### config.mk
export PLATFORM = ihp-sg13g2
export DESIGN_NAME = fifo_rd_arbiter
export DESIGN_NICKNAME = d
export VERILOG_FILES = /design/src/rtl/fifo_rd_arbiter_pkg.sv /design/src/rtl/fifo_rd_arbiter_rr_pick2.sv /design/src/rtl/fifo_rd_arbiter.sv
export SDC_FILE = /design/constraint.sdc
export NUM_CORES = 1
export LEC_CHECK = 0
export BUFFER_PORTS_ARGS = -buffer_cell sg13g2_buf_2
export CAP_MARGIN = 25
export CORE_ASPECT_RATIO = 0.6
export CORE_MARGIN = 20
export CORE_UTILIZATION = 40
export CTS_CLUSTER_DIAMETER = 80
export DETAILED_ROUTE_END_ITERATION = 16
export SYNTH_ARGS = -nofsm -noshare
export SYNTH_HDL_FRONTEND = slang
export SYNTH_SLANG_ARGS = --single-unit
### constraint.sdc
create_clock -name clk -period 3.2 [get_ports clk]
set_clock_uncertainty 0.1 [all_clocks]
set_input_delay 0.48 -clock clk [delete_from_list [all_inputs] [get_ports clk]]
set_output_delay 0.48 -clock clk [all_outputs]
set_load 0.01 [all_outputs]
### src/rtl/fifo_rd_arbiter_pkg.sv
// Shared definitions for the dual-clock FIFO read side.
//   state_e       : read-arbiter FSM encoding (idle = 0, serve = 1)
//   PtrWDefault   : default pointer width, wrap bit included
//   BurstCntW     : width of the per-grant burst counter
//   depth_of()    : FIFO depth for a given pointer width
package fifo_rd_arbiter_pkg;

  typedef enum logic [0:0] {
    StIdle  = 1'b0,
    StServe = 1'b1
  } state_e;

  localparam int unsigned PtrWDefault = 9;
  localparam int unsigned BurstCntW   = 4;

  // The pointer carries one extra wrap bit above the address bits.
  function automatic int unsigned depth_of(input int unsigned ptr_w);
    return 32'd1 << (ptr_w - 1);
  endfunction

endpackage

### src/rtl/fifo_rd_arbiter_rr_pick2.sv
// Combinational two-way round-robin picker.
//   req        : request per requester
//   last_owner : index of the requester that held the previous grant
//   enable     : when low, nothing is picked
//   pick       : one-hot selected requester (zero when none)
module rr_pick2 (
  input  logic [1:0] req,
  input  logic       last_owner,
  input  logic       enable,
  output logic [1:0] pick
);

  always_comb begin
    pick = 2'b00;
    if (enable) begin
      case (req)
        2'b01:   pick = 2'b01;
        2'b10:   pick = 2'b10;
        // Contention goes to whoever did not own the port last.
        2'b11:   pick = last_owner ? 2'b01 : 2'b10;
        default: pick = 2'b00;
      endcase
    end
  end

endmodule

### src/rtl/fifo_rd_arbiter.sv
// Read-side controller of the dual-clock FIFO, read clock domain only.
// Computes fill level / empty from the synchronized write pointer, owns the
// read pointer, and shares the single memory read port between two
// requesters with round-robin grants of at most MAX_BURST reads each.
//   clk, rst    : read clock, synchronous active-high reset
//   wr_ptr_sync : binary write pointer already brought into this domain
//   req         : level-sensitive read requests
//   gnt         : registered one-hot owner
//   rd_en       : memory read strobe, rd_addr its address
//   rd_ptr      : registered binary read pointer (back to the synchronizer)
//   valid       : per-requester data valid, one cycle after rd_en
//   empty/level : fill state; ptr_err sticky flag for level > depth
module fifo_rd_arbiter
  import fifo_rd_arbiter_pkg::*;
#(
  parameter int unsigned PTR_W     = PtrWDefault,
  parameter int unsigned MAX_BURST = 4
) (
  input  logic             clk,
  input  logic             rst,
  input  logic [PTR_W-1:0] wr_ptr_sync,
  input  logic [1:0]       req,
  output logic [1:0]       gnt,
  output logic             rd_en,
  output logic [PTR_W-2:0] rd_addr,
  output logic [PTR_W-1:0] rd_ptr,
  output logic [1:0]       valid,
  output logic             empty,
  output logic [PTR_W-1:0] level,
  output logic             ptr_err
);

  localparam logic [PTR_W-1:0]     DepthVal  = PTR_W'(depth_of(PTR_W));
  localparam logic [BurstCntW-1:0] MaxBurstV = BurstCntW'(MAX_BURST);

  state_e               state_q, state_d;
  logic [1:0]           gnt_q, gnt_d;
  logic [PTR_W-1:0]     rd_ptr_q, rd_ptr_d;
  logic [BurstCntW-1:0] burst_q, burst_d, burst_inc;
  logic                 last_q, last_d;
  logic [1:0]           valid_q;
  logic                 ptr_err_q;
  logic                 over, blocked, owner, rd_go;
  logic [1:0]           pick;

  // Modulo subtraction makes wrap of either pointer transparent.
  assign level     = wr_ptr_sync - rd_ptr_q;
  assign empty     = (level == '0);
  assign over      = (level > DepthVal);
  // A corrupt pointer distance is treated like an empty FIFO.
  assign blocked   = empty | over;
  assign owner     = gnt_q[1];
  assign burst_inc = burst_q + 1'b1;

  rr_pick2 u_pick (
    .req        (req),
    .last_owner (last_q),
    .enable     ((state_q == StIdle) & ~blocked),
    .pick       (pick)
  );

  always_comb begin
    state_d  = state_q;
    gnt_d    = gnt_q;
    rd_ptr_d = rd_ptr_q;
    burst_d  = burst_q;
    last_d   = last_q;
    rd_go    = 1'b0;
    case (state_q)
      StIdle: begin
        gnt_d = 2'b00;
        if (pick != 2'b00) begin
          gnt_d   = pick;
          burst_d = '0;
          state_d = StServe;
        end
      end
      StServe: begin
        rd_go = req[owner] & ~blocked & ~rst;
        if (rd_go) begin
          rd_ptr_d = rd_ptr_q + 1'b1;
          burst_d  = burst_inc;
        end
        if (~req[owner] | blocked | (rd_go & (burst_inc == MaxBurstV))) begin
          state_d = StIdle;
          gnt_d   = 2'b00;
          last_d  = owner;
        end
      end
      default: state_d = StIdle;
    endcase
  end

  always_ff @(posedge clk) begin
    if (rst) begin
      state_q   <= StIdle;
      gnt_q     <= 2'b00;
      rd_ptr_q  <= '0;
      burst_q   <= '0;
      last_q    <= 1'b1;
      valid_q   <= 2'b00;
      ptr_err_q <= 1'b0;
    end else begin
      state_q   <= state_d;
      gnt_q     <= gnt_d;
      rd_ptr_q  <= rd_ptr_d;
      burst_q   <= burst_d;
      last_q    <= last_d;
      valid_q   <= {2{rd_go}} & gnt_q;
      ptr_err_q <= ptr_err_q | over;
    end
  end

  assign gnt     = gnt_q;
  assign rd_en   = rd_go;
  assign rd_addr = rd_ptr_q[PTR_W-2:0];
  assign rd_ptr  = rd_ptr_q;
  assign valid   = valid_q;
  assign ptr_err = ptr_err_q;

endmodule

### ihp-sg13g2_excerpts/config.mk
# Some lines of ihp-sg13g2/config.mk
# A value set with ?= is a default, which the design's own settings replace.
export DONT_USE_CELLS += \
sg13g2_lgcp_1 \
sg13g2_sighold \
sg13g2_slgcp_1 \
sg13g2_dfrbp_2
export CORE_MARGIN ?= 17.5
export PLACE_DENSITY ?= 0.65
export MIN_ROUTING_LAYER    ?= Metal2
export MAX_ROUTING_LAYER    ?= Metal5
### ihp-sg13g2_excerpts/tech.lef
# Some lines of ihp-sg13g2/lef/sg13g2_tech.lef
LAYER Metal2
  TYPE ROUTING ;
  DIRECTION VERTICAL ;
  PITCH 0.48 ;
  WIDTH 0.20 ;
END Metal2
LAYER Metal3
  TYPE ROUTING ;
  DIRECTION HORIZONTAL ;
  PITCH 0.42 ;
  WIDTH 0.20 ;
END Metal3
LAYER Metal4
  TYPE ROUTING ;
  DIRECTION VERTICAL ;
  PITCH 0.48 ;
  WIDTH 0.20 ;
END Metal4
LAYER Metal5
  TYPE ROUTING ;
  DIRECTION HORIZONTAL ;
  PITCH 0.42 ;
  WIDTH 0.20 ;
END Metal5
# Some lines of ihp-sg13g2/lef/sg13g2_stdcell.lef
SITE CoreSite
  CLASS CORE ;
  SIZE 0.48 BY 3.78 ;
END CoreSite
### ihp-sg13g2_excerpts/setRC.tcl
# Some lines of ihp-sg13g2/setRC.tcl
# Resistance in kohm and capacitance in pF, per um of wire. Final timing uses extracted values instead.
set_layer_rc -layer Metal2 -resistance 2.53519E-03 -capacitance 1.69121E-04
set_layer_rc -layer Metal3 -resistance 1.54329E-03 -capacitance 1.82832E-04
set_layer_rc -layer Metal4 -resistance 6.31424E-04 -capacitance 1.66454E-04
set_layer_rc -layer Metal5 -resistance 6.84051E-04 -capacitance 8.57431E-05
set_wire_rc -signal -resistance 2.07259E-03 -capacitance 1.73072E-04
set_wire_rc -clock -resistance 2.48603E-03 -capacitance 1.44812E-04
### ihp-sg13g2_excerpts/cells.lib
/* Parts of the Liberty data used for synthesis and timing (excerpt, values as in the source). It
   holds, for a selection of cell families, the type with the most total area after synthesis (run
   1). Some cells of the worst setup path after layout (run 1) are included. Delay tables are given
   for some arcs of that path, cut to the rows and columns near its slews and loads. Of an arc's
   conditions, only those that set its delay on the path are kept. The other tables are samples, cut
   to their first index points. Everything else is left out. */
/* ihp-sg13g2/lib/sg13g2_stdcell_typ_1p20V_25C.lib */
library (sg13g2_stdcell_typ_1p20V_25C) {
  delay_model : table_lookup;
  capacitive_load_unit (1,pf);
  leakage_power_unit : "1pW";
  time_unit : "1ns";
  voltage_unit : "1V";
  nom_temperature : 25;
  nom_voltage : 1.2;
  operating_conditions (sg13g2_stdcell_typ_1p20V_25C) {
    process : 1;
    temperature : 25;
    voltage : 1.2;
  }
  power_lut_template (POWER_7x7ds1) {
    variable_1 : input_transition_time;
    variable_2 : total_output_net_capacitance;
  }
  lu_table_template (TIMING_DELAY_7x7ds1) {
    variable_1 : input_net_transition;
    variable_2 : total_output_net_capacitance;
  }
  power_lut_template (passive_POWER_7x1ds1) {
    variable_1 : input_transition_time;
  }
  cell (sg13g2_a21oi_1) {
    area : 9.072;
    cell_leakage_power : 114.477;
    pin (Y) {
      direction : "output";
      function : "!((A1*A2)+B1)";
      max_capacitance : 0.3;
    }
    pin (A1) {
      direction : "input";
      capacitance : 0.00301392;
    }
    pin (A2) {
      direction : "input";
      capacitance : 0.00304949;
    }
    pin (B1) {
      direction : "input";
      capacitance : 0.00287829;
    }
  }
  cell (sg13g2_a221oi_1) {
    area : 14.5152;
    pin (Y) {
      direction : "output";
      function : "!((A1*A2)+(B1*B2)+C1)";
      max_capacitance : 0.3;
      timing () {
        related_pin : "B2";
        timing_sense : negative_unate;
        timing_type : combinational;
        when : "(A1 * !A2 * B1 * !C1)";
        cell_rise (TIMING_DELAY_7x7ds1) {
          index_1 ("0.0186, 0.0966, 0.174");
          index_2 ("0.001, 0.0234");
          values ( \
            "0.107336, 0.3069", \
            "0.136267, 0.33759", \
            "0.157489, 0.364341" \
          );
        }
      }
    }
    pin (A1) {
      direction : "input";
      capacitance : 0.00296655;
    }
    pin (A2) {
      direction : "input";
      capacitance : 0.00300247;
    }
    pin (B1) {
      direction : "input";
      capacitance : 0.00292453;
    }
    pin (B2) {
      direction : "input";
      capacitance : 0.00302059;
    }
    pin (C1) {
      direction : "input";
      capacitance : 0.0028559;
    }
  }
  cell (sg13g2_buf_2) {
    area : 9.072;
    pin (X) {
      direction : "output";
      function : "A";
      max_capacitance : 0.6;
      timing () {
        related_pin : "A";
        timing_sense : positive_unate;
        timing_type : combinational;
        cell_fall (TIMING_DELAY_7x7ds1) {
          index_1 ("0.0186, 0.0966");
          index_2 ("0.001, 0.0468");
          values ( \
            "0.0610477, 0.122568", \
            "0.0973287, 0.160149" \
          );
        }
      }
    }
    pin (A) {
      direction : "input";
      capacitance : 0.00261926;
    }
  }
  cell (sg13g2_dfrbpq_1) {
    area : 48.9888;
    cell_leakage_power : 510.516;
    pin (Q) {
      direction : "output";
      function : "IQ";
      max_capacitance : 0.3;
    }
    pin (CLK) {
      direction : "input";
      capacitance : 0.00276968;
      internal_power () {
        rise_power (passive_POWER_7x1ds1) {
          index_1 ("0.0186, 0.0966, 0.174");
          values ( \
            "0.0110468, 0.0106605, 0.0106869" \
          );
        }
      }
    }
    pin (D) {
      direction : "input";
      capacitance : 0.00141962;
    }
    pin (RESET_B) {
      direction : "input";
      capacitance : 0.00508666;
    }
    ff (IQ,IQN) {
      clear : "RESET_B'";
      clocked_on : "CLK";
      next_state : "D";
    }
  }
  cell (sg13g2_mux2_2) {
    area : 19.9584;
    pin (X) {
      direction : "output";
      function : "(!S*A0)+(S*A1)";
      max_capacitance : 0.6;
      timing () {
        related_pin : "S";
        timing_sense : negative_unate;
        timing_type : combinational;
        when : "(A0 * !A1)";
        cell_fall (TIMING_DELAY_7x7ds1) {
          index_1 ("0.174, 0.3294, 0.6408");
          index_2 ("0.001, 0.0468, 0.078");
          values ( \
            "0.214624, 0.293276, 0.331283", \
            "0.245266, 0.323874, 0.36169", \
            "0.28999, 0.36845, 0.406695" \
          );
        }
      }
    }
    pin (A0) {
      direction : "input";
      capacitance : 0.00277208;
    }
    pin (A1) {
      direction : "input";
      capacitance : 0.00287527;
    }
    pin (S) {
      direction : "input";
      capacitance : 0.00504218;
    }
  }
  cell (sg13g2_nor2b_1) {
    area : 9.072;
    cell_leakage_power : 130.258;
    pin (Y) {
      direction : "output";
      function : "!(A+!B_N)";
      max_capacitance : 0.3;
      timing () {
        related_pin : "B_N";
        timing_sense : positive_unate;
        timing_type : combinational;
        cell_fall (TIMING_DELAY_7x7ds1) {
          index_1 ("0.0186, 0.0966");
          index_2 ("0.001, 0.0234");
          values ( \
            "0.0589287, 0.112919", \
            "0.0923238, 0.147495" \
          );
        }
      }
    }
    pin (A) {
      direction : "input";
      capacitance : 0.00292348;
    }
    pin (B_N) {
      direction : "input";
      capacitance : 0.00226593;
    }
  }
  cell (sg13g2_o21ai_1) {
    area : 9.072;
    cell_leakage_power : 126.64;
    pin (Y) {
      direction : "output";
      function : "!((A1+A2)*B1)";
      max_capacitance : 0.3;
      timing () {
        related_pin : "A2";
        timing_sense : negative_unate;
        timing_type : combinational;
        cell_rise (TIMING_DELAY_7x7ds1) {
          index_1 ("0.0186, 0.0966");
          index_2 ("0.001, 0.0234");
          values ( \
            "0.0584838, 0.216364", \
            "0.0878974, 0.251992" \
          );
        }
      }
      internal_power () {
        related_pin : "B1";
        rise_power (POWER_7x7ds1) {
          index_1 ("0.0186, 0.0966");
          index_2 ("0.001, 0.0234, 0.039");
          values ( \
            "0.00172614, 0.00224959, 0.00224182", \
            "0.00156982, 0.00200902, 0.00204874" \
          );
        }
      }
    }
    pin (A1) {
      direction : "input";
      capacitance : 0.00337155;
    }
    pin (A2) {
      direction : "input";
      capacitance : 0.0033406;
    }
    pin (B1) {
      direction : "input";
      capacitance : 0.00320963;
    }
  }
  cell (sg13g2_xnor2_1) {
    area : 14.5152;
    cell_leakage_power : 194.767;
    pin (Y) {
      direction : "output";
      function : "!(A^B)";
      max_capacitance : 0.3;
      timing () {
        related_pin : "A";
        timing_sense : non_unate;
        timing_type : combinational;
        cell_fall (TIMING_DELAY_7x7ds1) {
          index_1 ("0.0966, 0.174, 0.3294");
          index_2 ("0.0234, 0.039");
          values ( \
            "0.180533, 0.245791", \
            "0.212407, 0.280224", \
            "0.265173, 0.340749" \
          );
        }
      }
    }
    pin (A) {
      direction : "input";
      capacitance : 0.00562179;
    }
    pin (B) {
      direction : "input";
      capacitance : 0.00508831;
    }
  }
}
; Word level (Yosys, flattened, before mapping)
; Index checks and enable logic that the tools add are counted.
[totals]
mem_bits_rw = 0
latchBits = 0
ff_bits = 20
memories = 0
in_bits = 13
romBits = 0
[classes]
n_reduce_logical = 5
n_eq_ne = 7
n_bitwise = 13
n_mux = 15
div = 0
magnitude_cmp = 2
n_mul = 0
shifts = 0
n_addsub = 3
[ops]
columns = operator, count
row1 = "adder 9 x 1 -> 9 bit, second input constant", 1
row2 = "greater-than comparator 9 bit, second input constant", 1
row3 = zero test 9 bit, 1
row4 = subtractor 9 bit, 1
row5 = 2-to-1 mux 2 bit, 4
row6 = 2-to-1 mux 4 bit, 2
row7 = case mux 4 bit (2 select lines), 1
row8 = "inequality test 2 x 1 -> 1 bit, second input constant", 3
row9 = case mux 2 bit (3 select lines), 1
row10 = AND reduction 2 bit, 3
row11 = 2-to-1 mux 1 bit, 5
row12 = "adder 4 x 1 -> 4 bit, second input constant", 1
row13 = AND 1 bit, 4
row14 = "equality test 2 bit, second input constant", 2
row15 = "equality test 4 x 3 -> 1 bit, second input constant", 1
row16 = inverter 1 bit, 4
row17 = bitwise OR 1 bit, 4
row18 = case mux 2 bit (2 select lines), 1
row19 = AND 2 bit, 1
row20 = "equality test 2 x 1 -> 1 bit, second input constant", 1
row21 = "< comparator 1 x 2 -> 1 bit, second input constant", 1
row22 = case mux 1 bit (2 select lines), 1
row23 = nonzero test 2 bit, 1

; Longest topological paths before layout
; Gate-level depths: netlist (run 1).
[depth]
word_depth = 10
depth_mapped = 11

; Cells and area by module
; From an unflattened synthesis (run 1), not the netlist that was laid out.
[hier_totals]
hier_cells = 216
area_unflattened_um2 = 2935.7
[modules_own_cells]
columns = mod, area_per_inst_um2, seq_area_each_um2, n_inst, cells_each
row1 = fifo_rd_arbiter, 2879.4, 979.8, 1, 211
row2 = rr_pick2, 56.2, 0.0, 1, 5

; Worst setup path before layout (run 1)
; OpenSTA, ideal clock, no wires.
[synth_path]
path_type = input -> output
from = input wr_ptr_sync[1]
to = output rd_en
t_required_ns = 2.620
path_stages = 8
t_arrival_ns = 1.920
path_buffers = 0
path_slack_ns = 0.700
cell_sequence = nor2b_1 nand3b_1 and2_1 a221oi_1 mux2_2 o21ai_1 xnor2_1 nor3_2
[synth_via]
elab_chain_cells = 7
elab_cells_between_ends = 8
[synth_rtl]
columns = element, line_no
row1 = from (decl), fifo_rd_arbiter.sv:21  ; input logic [PTR_W-1:0] wr_ptr_sync,
row2 = subtractor 9 bit (*), fifo_rd_arbiter.sv:47  ; assign level = wr_ptr_sync - rd_ptr_q;
row3 = greater-than comparator 9 bit / zero test 9 bit (equally long branches), "fifo_rd_arbiter.sv:49, fifo_rd_arbiter.sv:48"
row4 = bitwise OR 1 bit (*), fifo_rd_arbiter.sv:51  ; assign blocked = empty | over;
row5 = inverter 1 bit (*), fifo_rd_arbiter.sv:79  ; rd_go = req[owner] & ~blocked & ~rst;
row6 = AND 1 bit (*) (2 in a row), fifo_rd_arbiter.sv:79
row7 = 2-to-1 mux 1 bit (*), fifo_rd_arbiter.sv:69  ; case (state_q)
row8 = to (decl), fifo_rd_arbiter.sv:24  ; output logic rd_en,
; Every way passes the cells marked *; elsewhere a longest branch is shown, timed or not.

; Final worst setup path (run 1)
; Ends and elaborated chain as after synthesis.

; The excerpt's cells in the synthesized netlist (run 1)
[synth_cell_usage]
columns = cell, count, total_area_um2
row1 = dfrbpq_1, 20, 979.8
row2 = o21ai_1, 21, 190.5
row3 = a21oi_1, 18, 163.3
row4 = nor2b_1, 15, 136.1
row5 = xnor2_1, 9, 130.6
row6 = a221oi_1, 3, 43.5
row7 = mux2_2, 2, 39.9
row8 = buf_2, 1, 9.1
row9 = other types (24), 134, 1304.5
row10 = total, 223, 2997.3

; Cell delays on the worst setup path of the routed design (run 1)
; Extracted parasitics: loads include the wires, and delays are computed at the effective capacitance, not at the whole load.
[layout_launch]
path_type = input -> output
input_arrival_ns = 0.4800
[layout_arcs]
columns = cell, pins, edge_in_out, wire_delay_in_ns, input_transition_ns, output_load_pF, cell_delay_ns, out_arrival_ns
row1 = buf_2, A->X, fall->fall, 0.0000, 0.0001, 0.0098, 0.0642, 0.5442
row2 = nor2b_1, B_N->Y, fall->fall, 0.0001, 0.0270, 0.0103, 0.0849, 0.6292
row3 = nand3b_1, A_N->Y, fall->fall, 0.0000, 0.0463, 0.0240, 0.2289, 0.8582
row4 = and2_1, A->X, fall->fall, 0.0005, 0.2170, 0.0047, 0.1288, 0.9875
row5 = a221oi_1, B2->Y, fall->rise, 0.0000, 0.0316, 0.0203, 0.2843, 1.2718
row6 = mux2_2, S->X, rise->fall, 0.0002, 0.3084, 0.0039, 0.2461, 1.5182
row7 = o21ai_1, A2->Y, fall->rise, 0.0000, 0.0383, 0.0215, 0.2120, 1.7302
row8 = xnor2_1, A->Y, rise->fall, 0.0002, 0.2389, 0.0258, 0.2451, 1.9756
row9 = nor3_2, C->Y, fall->rise, 0.0002, 0.1824, 0.0195, 0.1782, 2.1540
row10 = buf_2, A->X, rise->rise, 0.0001, 0.1696, 0.0121, 0.1340, 2.2881
[layout_capture]
t_arrival_ns = 2.2882
t_required_ns = 2.6200
path_slack_ns = 0.3318

==> results of run 1 <==
-- layout make-up --
| class | count | area share (%) |
|---|---|---|
| Clock buffer | 5 | 2.023 |
| Multi-Input combinational cell | 178 | 51.24 |
| Sequential cell | 20 | 27.31 |
| Inverter | 10 | 1.517 |
| Tie cell | 20 | 4.047 |
| Timing Repair Buffer | 57 | 13.86 |
-- per-stage QoR --
step                      instance area [um2]  setup WS (ps)  power [mW]  utilization, %  cells
after global routing                     3587          199.1      0.5360           50.13    290
final                                    3587          331.8      0.5150           50.13    290
after CTS                                3587          335.6      0.5194           50.13    290
after detailed placement                 3514          345.8      0.4048           49.11    285
after global placement                   3514          420.0      0.4045           49.11    285
after floorplan                          3135          699.9      0.3828               -    242
-- routing by layer --
layer / vias up / global-route usage, % / wire length (um) / part of all wire, %
Metal1: 890 / - / - / -
Metal2: 707 / 11.33 / 2941 / 48
Metal3: 2 / 9.540 / 3126 / 52
Metal4: 0 / 0 / 1 / 0.016
Metal5: - / 0 / 0 / 0
-- final timing paths --
check | startpoint | to | slack (ps) | cells after the start
max reg2reg | rd_ptr[2] | burst_q[3] | 660 | 11
min reg2reg | gnt[0] | valid[0] | 190 | 1
min | gnt[0] | valid[0] | 190 | 1
max | wr_ptr_sync[1] | rd_en | 330 | 10
-- cell usage after synthesis --
master    count
a22oi_1       2
mux2_2        2
nand2b_1     13
nor3_2        1
nor2b_2       1
buf_2         1
and3_1        2
nand2_1      14
nor3_1        9
o21ai_1      21
xnor2_1       9
nor2_1       17
nand4_1       1
inv_1        10
a21oi_1      18
or3_1         5
a21o_1        8
dfrbpq_1     20
nor4_1        2
a221oi_1      3
and2_1       10
nor2b_1      15
a21oi_2       1
buf_4         2
mux2_1        6
nand3b_1      4
or4_1         4
nand3_1       3
or2_1         3
buf_1        11
xor2_1        4
tiehi         1
-- power breakdown --
part	switching (mW)	internal (mW)
logic	0.0337	0.0246
clock network	0.0563	0.0575
registers	0.00214	0.341
-- sequential cells by signal, summed over array words and instances, names as in the netlist --
signal,cells
valid,2
burst_q,4
rd_ptr,9
last_q,1
gnt,2
state_q,1
ptr_err,1
-- kinds of logic (layout without fill, tap and decap cells) --
group | after synthesis | count (layout) | share of synthesized area, %
AO/OA/AOI/OAI | 53 | 53 | 17.86
multiplexers | 8 | 8 | 4.964
flip-flops | 20 | 20 | 32.69
other | 1 | 20 | 0.2421
XOR/XNOR | 13 | 13 | 6.296
buffers and inverters | 24 | 72 | 5.751
AND/OR/NAND/NOR | 104 | 104 | 32.20
-- critical path, cell delays in order --
cell and delay [ps]:
buf_2 60, nor2b_1 80, nand3b_1 230, and2_1 130
a221oi_1 280, mux2_2 250, o21ai_1 210, xnor2_1 250
nor3_2 180, buf_2 130
==> summary.txt, run 1 <==
Clock network
  – Worst-path clk slew: 40 ps
  – CTS Buffer Depth: 2
  – Htree depth: 2
  – CTS Sinks: 20
  – Root buffer cell: buf_4
  – CTS tree: built
  – CTS hold repair buffers: 0
  – Setup Fix Bufs, Post-CTS: 0
  – Latest clock arrival within the worst-skew pair: 190 ps
  – Num CTS Buffers: 5
  – CTS resizes: 0

Yosys
  – Top cells by area, synth: dfrbpq_1 (33%), o21ai_1 (6.4%), a21oi_1 (5.4%)
  – Register area share after synthesis: 32.69%
  – Syn Inst Count: 223
  – Synth Warn #: 1
  – Netlist cell types: 32
  – Yosys top cell area share: 32.69%
  – #FFs+latches synth: 20
  – Avg Cell Area, Syn: 13.44 um2
  – Syn Std Cell Area: 0.002997 mm2
  – Yosys top cell by area: dfrbpq_1

STA
  – # setup viols final: 0
  – Fmax: 348.6 MHz
  – Slew Limit Fails: 0
  – Fin. Hold Viols: 0
  – Crit share post-route: 89.63%
  – Min cycle time layout: 2868 ps
  – Max-fanout violation count: 0
  – Hold WS: 190.8 ps
  – Worst slew pin tran: 308.4 ps
  – Slew margin rel.: 87.70%
  – Total negative slack: 0 ps
  – RSZ-0062 raised after global routing: no

Cells and area
  – Fillers: 444
  – Area of the multi-input gates: 0.001838 mm2
  – Share of cells above drive strength 1: 19.31%
  – Commonest non-fill, non-tap cell in the layout: buf_2
  – Seq. cell area: 979.8 um2
  – Commonest cells after routing, fill and taps aside: buf_2 (46), o21ai_1 (21), dfrbpq_1 (20), tiehi (20), a21oi_1 (18)
  – Antenna diodes: 0
  – Final net count: 305
  – Layout area overhead: 19.67%

GRT
  – Total GRT Usage: 5.161%
  – Pin count of the biggest net entering global routing: 9
  – Grt ovf: 0
  – Global-route wire length before repair: 9619 um
  – Vias in the first global route: 1645
  – Initial antenna violation count: 0

Place
  – GPL Wtd Cong: 0.5263
  – Dpl hpwl: 5052 um
  – Number of port buffers: 45

Setup path
  – CP Class: primary input to output pin
  – Critical path endpoint category: output pin
  – Crit path max fanout: 6
  – CP Launch Type: primary input
  – WP data required: 2620 ps
  – Critical Path AT: 2290 ps

Floorplan
  – Chip width: 151.8 um
  – Area of the die: 0.01625 mm2
  – Tap cells: 0
  – Initial Util: 41.89%
  – Num rows: 17
  – Ports: 46
  – Height of the die: 107.1 um
  – Core Area: 0.007156 mm2

Detailed routing
  – DRC: 0
  – Via/cell ratio: 5.514
  – First-pass DRT Iterations: 4
  – Final ANT Viol Nets: 0
  – Routed len/inst: 20.93 um
  – Via count: 1599
  – 1st-iter DRT viols: 65
  – Routed WL: 6069 um

Min path
  – Hold WC Path Type: register to register

Job
  – Max-cap violation count: 0

Power
  – Peak supply drop: 1261 uV
  – Power per standard cell area: 143.6 mW/mm2
  – Leakage: 236.3 nW

Status
  – Status: complete, no violations
Note: power is estimated with default switching activity, not from simulation.
==> run 2: changes to the inputs <==
clock period = 3.3 ns   (was 3.2 ns; I/O delays follow)
==> summary.txt, run 2 (synthesis results as in run 1) <==
Status
  – Status: complete, no violations

Clock network
  – Num CTS Buffers: 5
  – CTS resizes: 0
  – Worst-path clk slew: 40 ps
  – Root buffer cell: buf_4
  – CTS Sinks: 20
  – Latest clock arrival within the worst-skew pair: 190 ps
  – CTS hold repair buffers: 0
  – Setup Fix Bufs, Post-CTS: 0
  – CTS Buffer Depth: 2
  – CTS tree: built
  – Htree depth: 2

Setup path
  – Worst R2R Setup Slack: 740 ps
  – CP Class: primary input to output pin
  – WP data required: 2700 ps
  – Critical Path AT: 2300 ps
  – CP Launch Type: primary input
  – Buffers and inverters on the worst path: 2
  – CP delay by family, top: simple AND/OR/NAND/NOR gates
  – Worst Reg-to-Reg Cells: 11
  – CP max stage cell: a221oi_1
  – Most used cell, CP: buf_2
  – Crit-path cells: buf_2 > nor2b_1 > nand3b_1 > and2_1 > a221oi_1 > mux2_2 > o21ai_1 > xnor2_1 > nor3_2 > buf_2
  – Max incr delay on CP: 280 ps
  – Crit path max fanout: 6
  – Critical path endpoint category: output pin
  – Worst R2R Start: rd_ptr[2]
  – RR Endpoint: burst_q[2]

GRT
  – Pin count of the biggest net entering global routing: 9
  – Initial antenna violation count: 0
  – Global-route wire length before repair: 9727 um
  – Total GRT Usage: 5.224%
  – Vias in the first global route: 1713
  – Grt ovf: 0

STA
  – Setup slack after layout: 405.5 ps
  – RSZ-0062 raised after global routing: no
  – Slew Limit Fails: 0
  – Fin. Hold Viols: 0
  – Min cycle time layout: 2894 ps
  – Slew margin rel.: 87.94%
  – Crit share post-route: 87.71%
  – # setup viols final: 0
  – Worst slew pin tran: 302.5 ps
  – Fmax: 345.5 MHz
  – Hold WS: 189.2 ps
  – Max-fanout violation count: 0
  – Total negative slack: 0 ps

Detailed routing
  – DRC: 0
  – Via/cell ratio: 5.510
  – Via count: 1598
  – 1st-iter DRT viols: 38
  – Final ANT Viol Nets: 0
  – First-pass DRT Iterations: 4
  – Routed len/inst: 20.66 um
  – Routed WL: 5990 um

Job
  – Max-cap violation count: 0

Power
  – Switching part of the total: 17.47%
  – Peak supply drop: 1544 uV
  – Power per standard cell area: 138.6 mW/mm2
  – Power share of the combinational group: 11.3%
  – Cell Int Power: 0.4098 mW
  – Net Sw Power: 0.08679 mW
  – Leakage: 235.8 nW
  – Clock Power Share: 21.7%
  – Pwr Total: 0.4968 mW
  – Reg power frac: 66.9%

Cells and area
  – Final net count: 305
  – Commonest cells after routing, fill and taps aside: buf_2 (45), o21ai_1 (21), dfrbpq_1 (20), tiehi (20), a21oi_1 (18)
  – Max reg flops: 9
  – Share of cells above drive strength 1: 18.97%
  – Design Area, Final: 0.003585 mm2
  – Layout area overhead: 19.61%
  – Post-Route Utilization: 50.10%
  – Fin cells: 290
  – Fillers: 436
  – Commonest non-fill, non-tap cell in the layout: buf_2
  – Antenna diodes: 0

Place
  – Placed cell count: 285
  – Dpl hpwl: 4971 um
  – Number of port buffers: 45
  – Worst slack, placed: 394.3 ps
  – DP Area: 0.003513 mm2
  – GPL Wtd Cong: 0.5266

Floorplan
  – Height of the die: 107.1 um
  – Initial Util: 41.89%
  – Area of the die: 0.01625 mm2
  – Num rows: 17
  – Core Area: 0.007156 mm2
  – Chip width: 151.8 um
  – Tap cells: 0
  – Ports: 46

Min path
  – Worst hold path endpoint: valid[0]
  – Worst hold stages: 1
  – Hold path start: gnt[0]
  – Hold WC Path Type: register to register
## run 2: final cells by class
class                   instances  area (um2)  area share [%]
flip-flops and latches         20       979.8           27.33
inverters                      10       54.43           1.518
clock buffers                   5       72.58           2.024
repair buffers                 57       495.3           13.82
tie cells                      20       145.2           4.049
multi-input cells             178        1838           51.27
## run 2: worst max-delay path by stage
stage,startpoint,to,slack [ps],depth (start not counted)
2_1_floorplan,wr_ptr_sync[1],rd_en,770,8
3_3_place_gp,wr_ptr_sync[1],rd_en,500,10
3_5_place_dp,wr_ptr_sync[1],rd_en,390,10
4_1_cts,wr_ptr_sync[1],rd_en,380,10
5_1_grt,wr_ptr_sync[1],rd_en,220,10
6_report,wr_ptr_sync[1],rd_en,410,10
## run 2: worst reg2reg max path: cells and delay by family, from the launching register on
| family | cells | stage delay, ps |
|---|---|---|
| AO/OA/AOI/OAI | 3 | 580 |
| flip-flops | 1 | 260 |
| XOR/XNOR | 1 | 240 |
| AND/OR/NAND/NOR | 4 | 690 |
| multiplexers | 1 | 250 |
| buffers and inverters | 2 | 330 |
## run 2: power groups by stage
stage               Sequential (mW)  Combinational, mW  Clock [mW]
floorplan                     0.337             0.0342           0
global placement              0.336             0.0560           0
detailed placement            0.336             0.0560           0
CTS                           0.332             0.0563       0.111
global route                  0.332             0.0633       0.124
finish                        0.333             0.0562       0.108
## run 2: routing by layer
layer	share of wire (%)	GRT usage, %	vias to the layer above	routed length [um]
Metal1	-	-	891	-
Metal4	0.20	0	0	12
Metal2	47	11.39	699	2844
Metal5	0	0	-	0
Metal3	52	9.710	8	3133
==> run 3: changes to the inputs <==
clock period = 3.6 ns   (was 3.3 ns; I/O delays follow)
==> summary.txt, run 3 (synthesis results as in run 1) <==
Status
  – Status: complete, no violations

GRT
  – Grt ovf: 0
  – Pin count of the biggest net entering global routing: 9
  – Vias in the first global route: 1748
  – Total GRT Usage: 5.336%
  – Initial antenna violation count: 0
  – Global-route wire length before repair: 9993 um

Min path
  – Worst hold stages: 1
  – Hold path start: gnt[0]
  – Hold WC Path Type: register to register
  – Worst hold path endpoint: valid[0]

Clock network
  – CTS resizes: 0
  – Worst-path clk slew: 40 ps
  – Latest clock arrival within the worst-skew pair: 190 ps
  – Num CTS Buffers: 5
  – Setup Fix Bufs, Post-CTS: 0
  – Root buffer cell: buf_4
  – CTS Sinks: 20
  – CTS tree: built
  – Htree depth: 2
  – CTS hold repair buffers: 0
  – CTS Buffer Depth: 2

STA
  – Slew Limit Fails: 0
  – Min cycle time layout: 3028 ps
  – # setup viols final: 0
  – Worst slew pin tran: 312.2 ps
  – Max-fanout violation count: 0
  – Slew margin rel.: 87.55%
  – Crit share post-route: 84.12%
  – Total negative slack: 0 ps
  – RSZ-0062 raised after global routing: no
  – Fmax: 330.2 MHz
  – Fin. Hold Viols: 0

Power
  – Reg power frac: 66.4%
  – Switching part of the total: 18.10%
  – Power share of the combinational group: 11.3%
  – Cell Int Power: 0.3756 mW
  – Net Sw Power: 0.08306 mW
  – Clock Power Share: 22.4%
  – Peak supply drop: 1263 uV
  – Leakage: 235.8 nW
  – Power per standard cell area: 128.0 mW/mm2

Detailed routing
  – Routed WL: 6060 um
  – Via count: 1600
  – Via/cell ratio: 5.517
  – Final ANT Viol Nets: 0
  – First-pass DRT Iterations: 4
  – 1st-iter DRT viols: 56
  – Routed len/inst: 20.90 um
  – DRC: 0

Floorplan
  – Tap cells: 0
  – Chip width: 151.8 um
  – Initial Util: 41.89%
  – Core Area: 0.007156 mm2
  – Num rows: 17
  – Height of the die: 107.1 um
  – Ports: 46
  – Area of the die: 0.01625 mm2

Cells and area
  – Fillers: 444
  – Antenna diodes: 0
  – Commonest non-fill, non-tap cell in the layout: buf_2
  – Final net count: 305
  – Design Area, Final: 0.003585 mm2
  – Commonest cells after routing, fill and taps aside: buf_2 (45), o21ai_1 (21), dfrbpq_1 (20), tiehi (20), a21oi_1 (18)
  – Layout area overhead: 19.61%
  – Share of cells above drive strength 1: 18.97%
  – Max reg flops: 9

Setup path
  – WP data required: 2960 ps
  – CP Launch Type: primary input
  – Worst R2R Start: rd_ptr[2]
  – CP Class: primary input to output pin
  – Crit-path cells: buf_2 > nor2b_1 > nand3b_1 > and2_1 > a221oi_1 > mux2_2 > o21ai_1 > xnor2_1 > nor3_2 > buf_2
  – Worst R2R Setup Slack: 980 ps
  – Worst Reg-to-Reg Cells: 11
  – Most used cell, CP: buf_2
  – Critical path endpoint category: output pin
  – Critical Path AT: 2390 ps
  – RR Endpoint: burst_q[2]
  – CP max stage cell: a221oi_1
  – Max incr delay on CP: 290 ps
  – Crit path max fanout: 6

Job
  – Max-cap violation count: 0

Place
  – Dpl hpwl: 4935 um
  – Number of port buffers: 45
  – GPL Wtd Cong: 0.5285
  – DP Area: 0.003513 mm2
## run 3: worst max-delay path by stage
stage,end,slack (ps),start
2_1_floorplan,rd_en,980,wr_ptr_sync[1]
3_3_place_gp,rd_en,700,wr_ptr_sync[1]
3_5_place_dp,rd_en,600,wr_ptr_sync[1]
4_1_cts,rd_en,600,wr_ptr_sync[1]
5_1_grt,rd_en,440,wr_ptr_sync[1]
6_report,rd_en,570,wr_ptr_sync[1]
## run 3: final cells by class
cell class	instances	area [um2]	area share, %
Multi-Input combinational cell	178	1838	51.27
Timing Repair Buffer	57	495.3	13.82
Clock buffer	5	72.58	2.024
Tie cell	20	145.2	4.049
Inverter	10	54.43	1.518
Sequential cell	20	979.8	27.33
## run 3: power by group through the flow
stage / clock, mW / combinational, mW / sequential [mW]
2_1_floorplan: 0 / 0.0313 / 0.309
3_3_place_gp: 0 / 0.0513 / 0.308
3_5_place_dp: 0 / 0.0513 / 0.308
4_1_cts: 0.106 / 0.0516 / 0.305
5_1_grt: 0.116 / 0.0580 / 0.305
6_report: 0.103 / 0.0516 / 0.305
## run 3: worst max-delay path: cells and delay by family
family	cells	cell delay [ps]
compound gates	2	500
mux	1	250
xor+xnor	1	250
simple gates	4	650
buf+inv	2	200
## run 3: layer usage
layer | up-vias | wire [um] | global-route usage (%)
Metal1 | 888 | - | -
Metal2 | 701 | 2885 | 11.78
Metal3 | 11 | 3125 | 9.816
Metal4 | 0 | 49 | 0
Metal5 | - | 0 | 0
## run 3: stage by stage
stage                     setup slack, ps  util, %  std cells  total power, mW  hold WS [ps]
final                               571.7    50.10        290           0.4589         195.5
after global placement              704.1    49.09        285           0.3596         186.3
after CTS                           595.1    50.10        290           0.4622         193.0
after floorplan                     979.9        -        242           0.3403         186.9
after global routing                443.0    50.10        290           0.4784         219.6
after detailed placement            601.8    49.09        285           0.3596         177.2
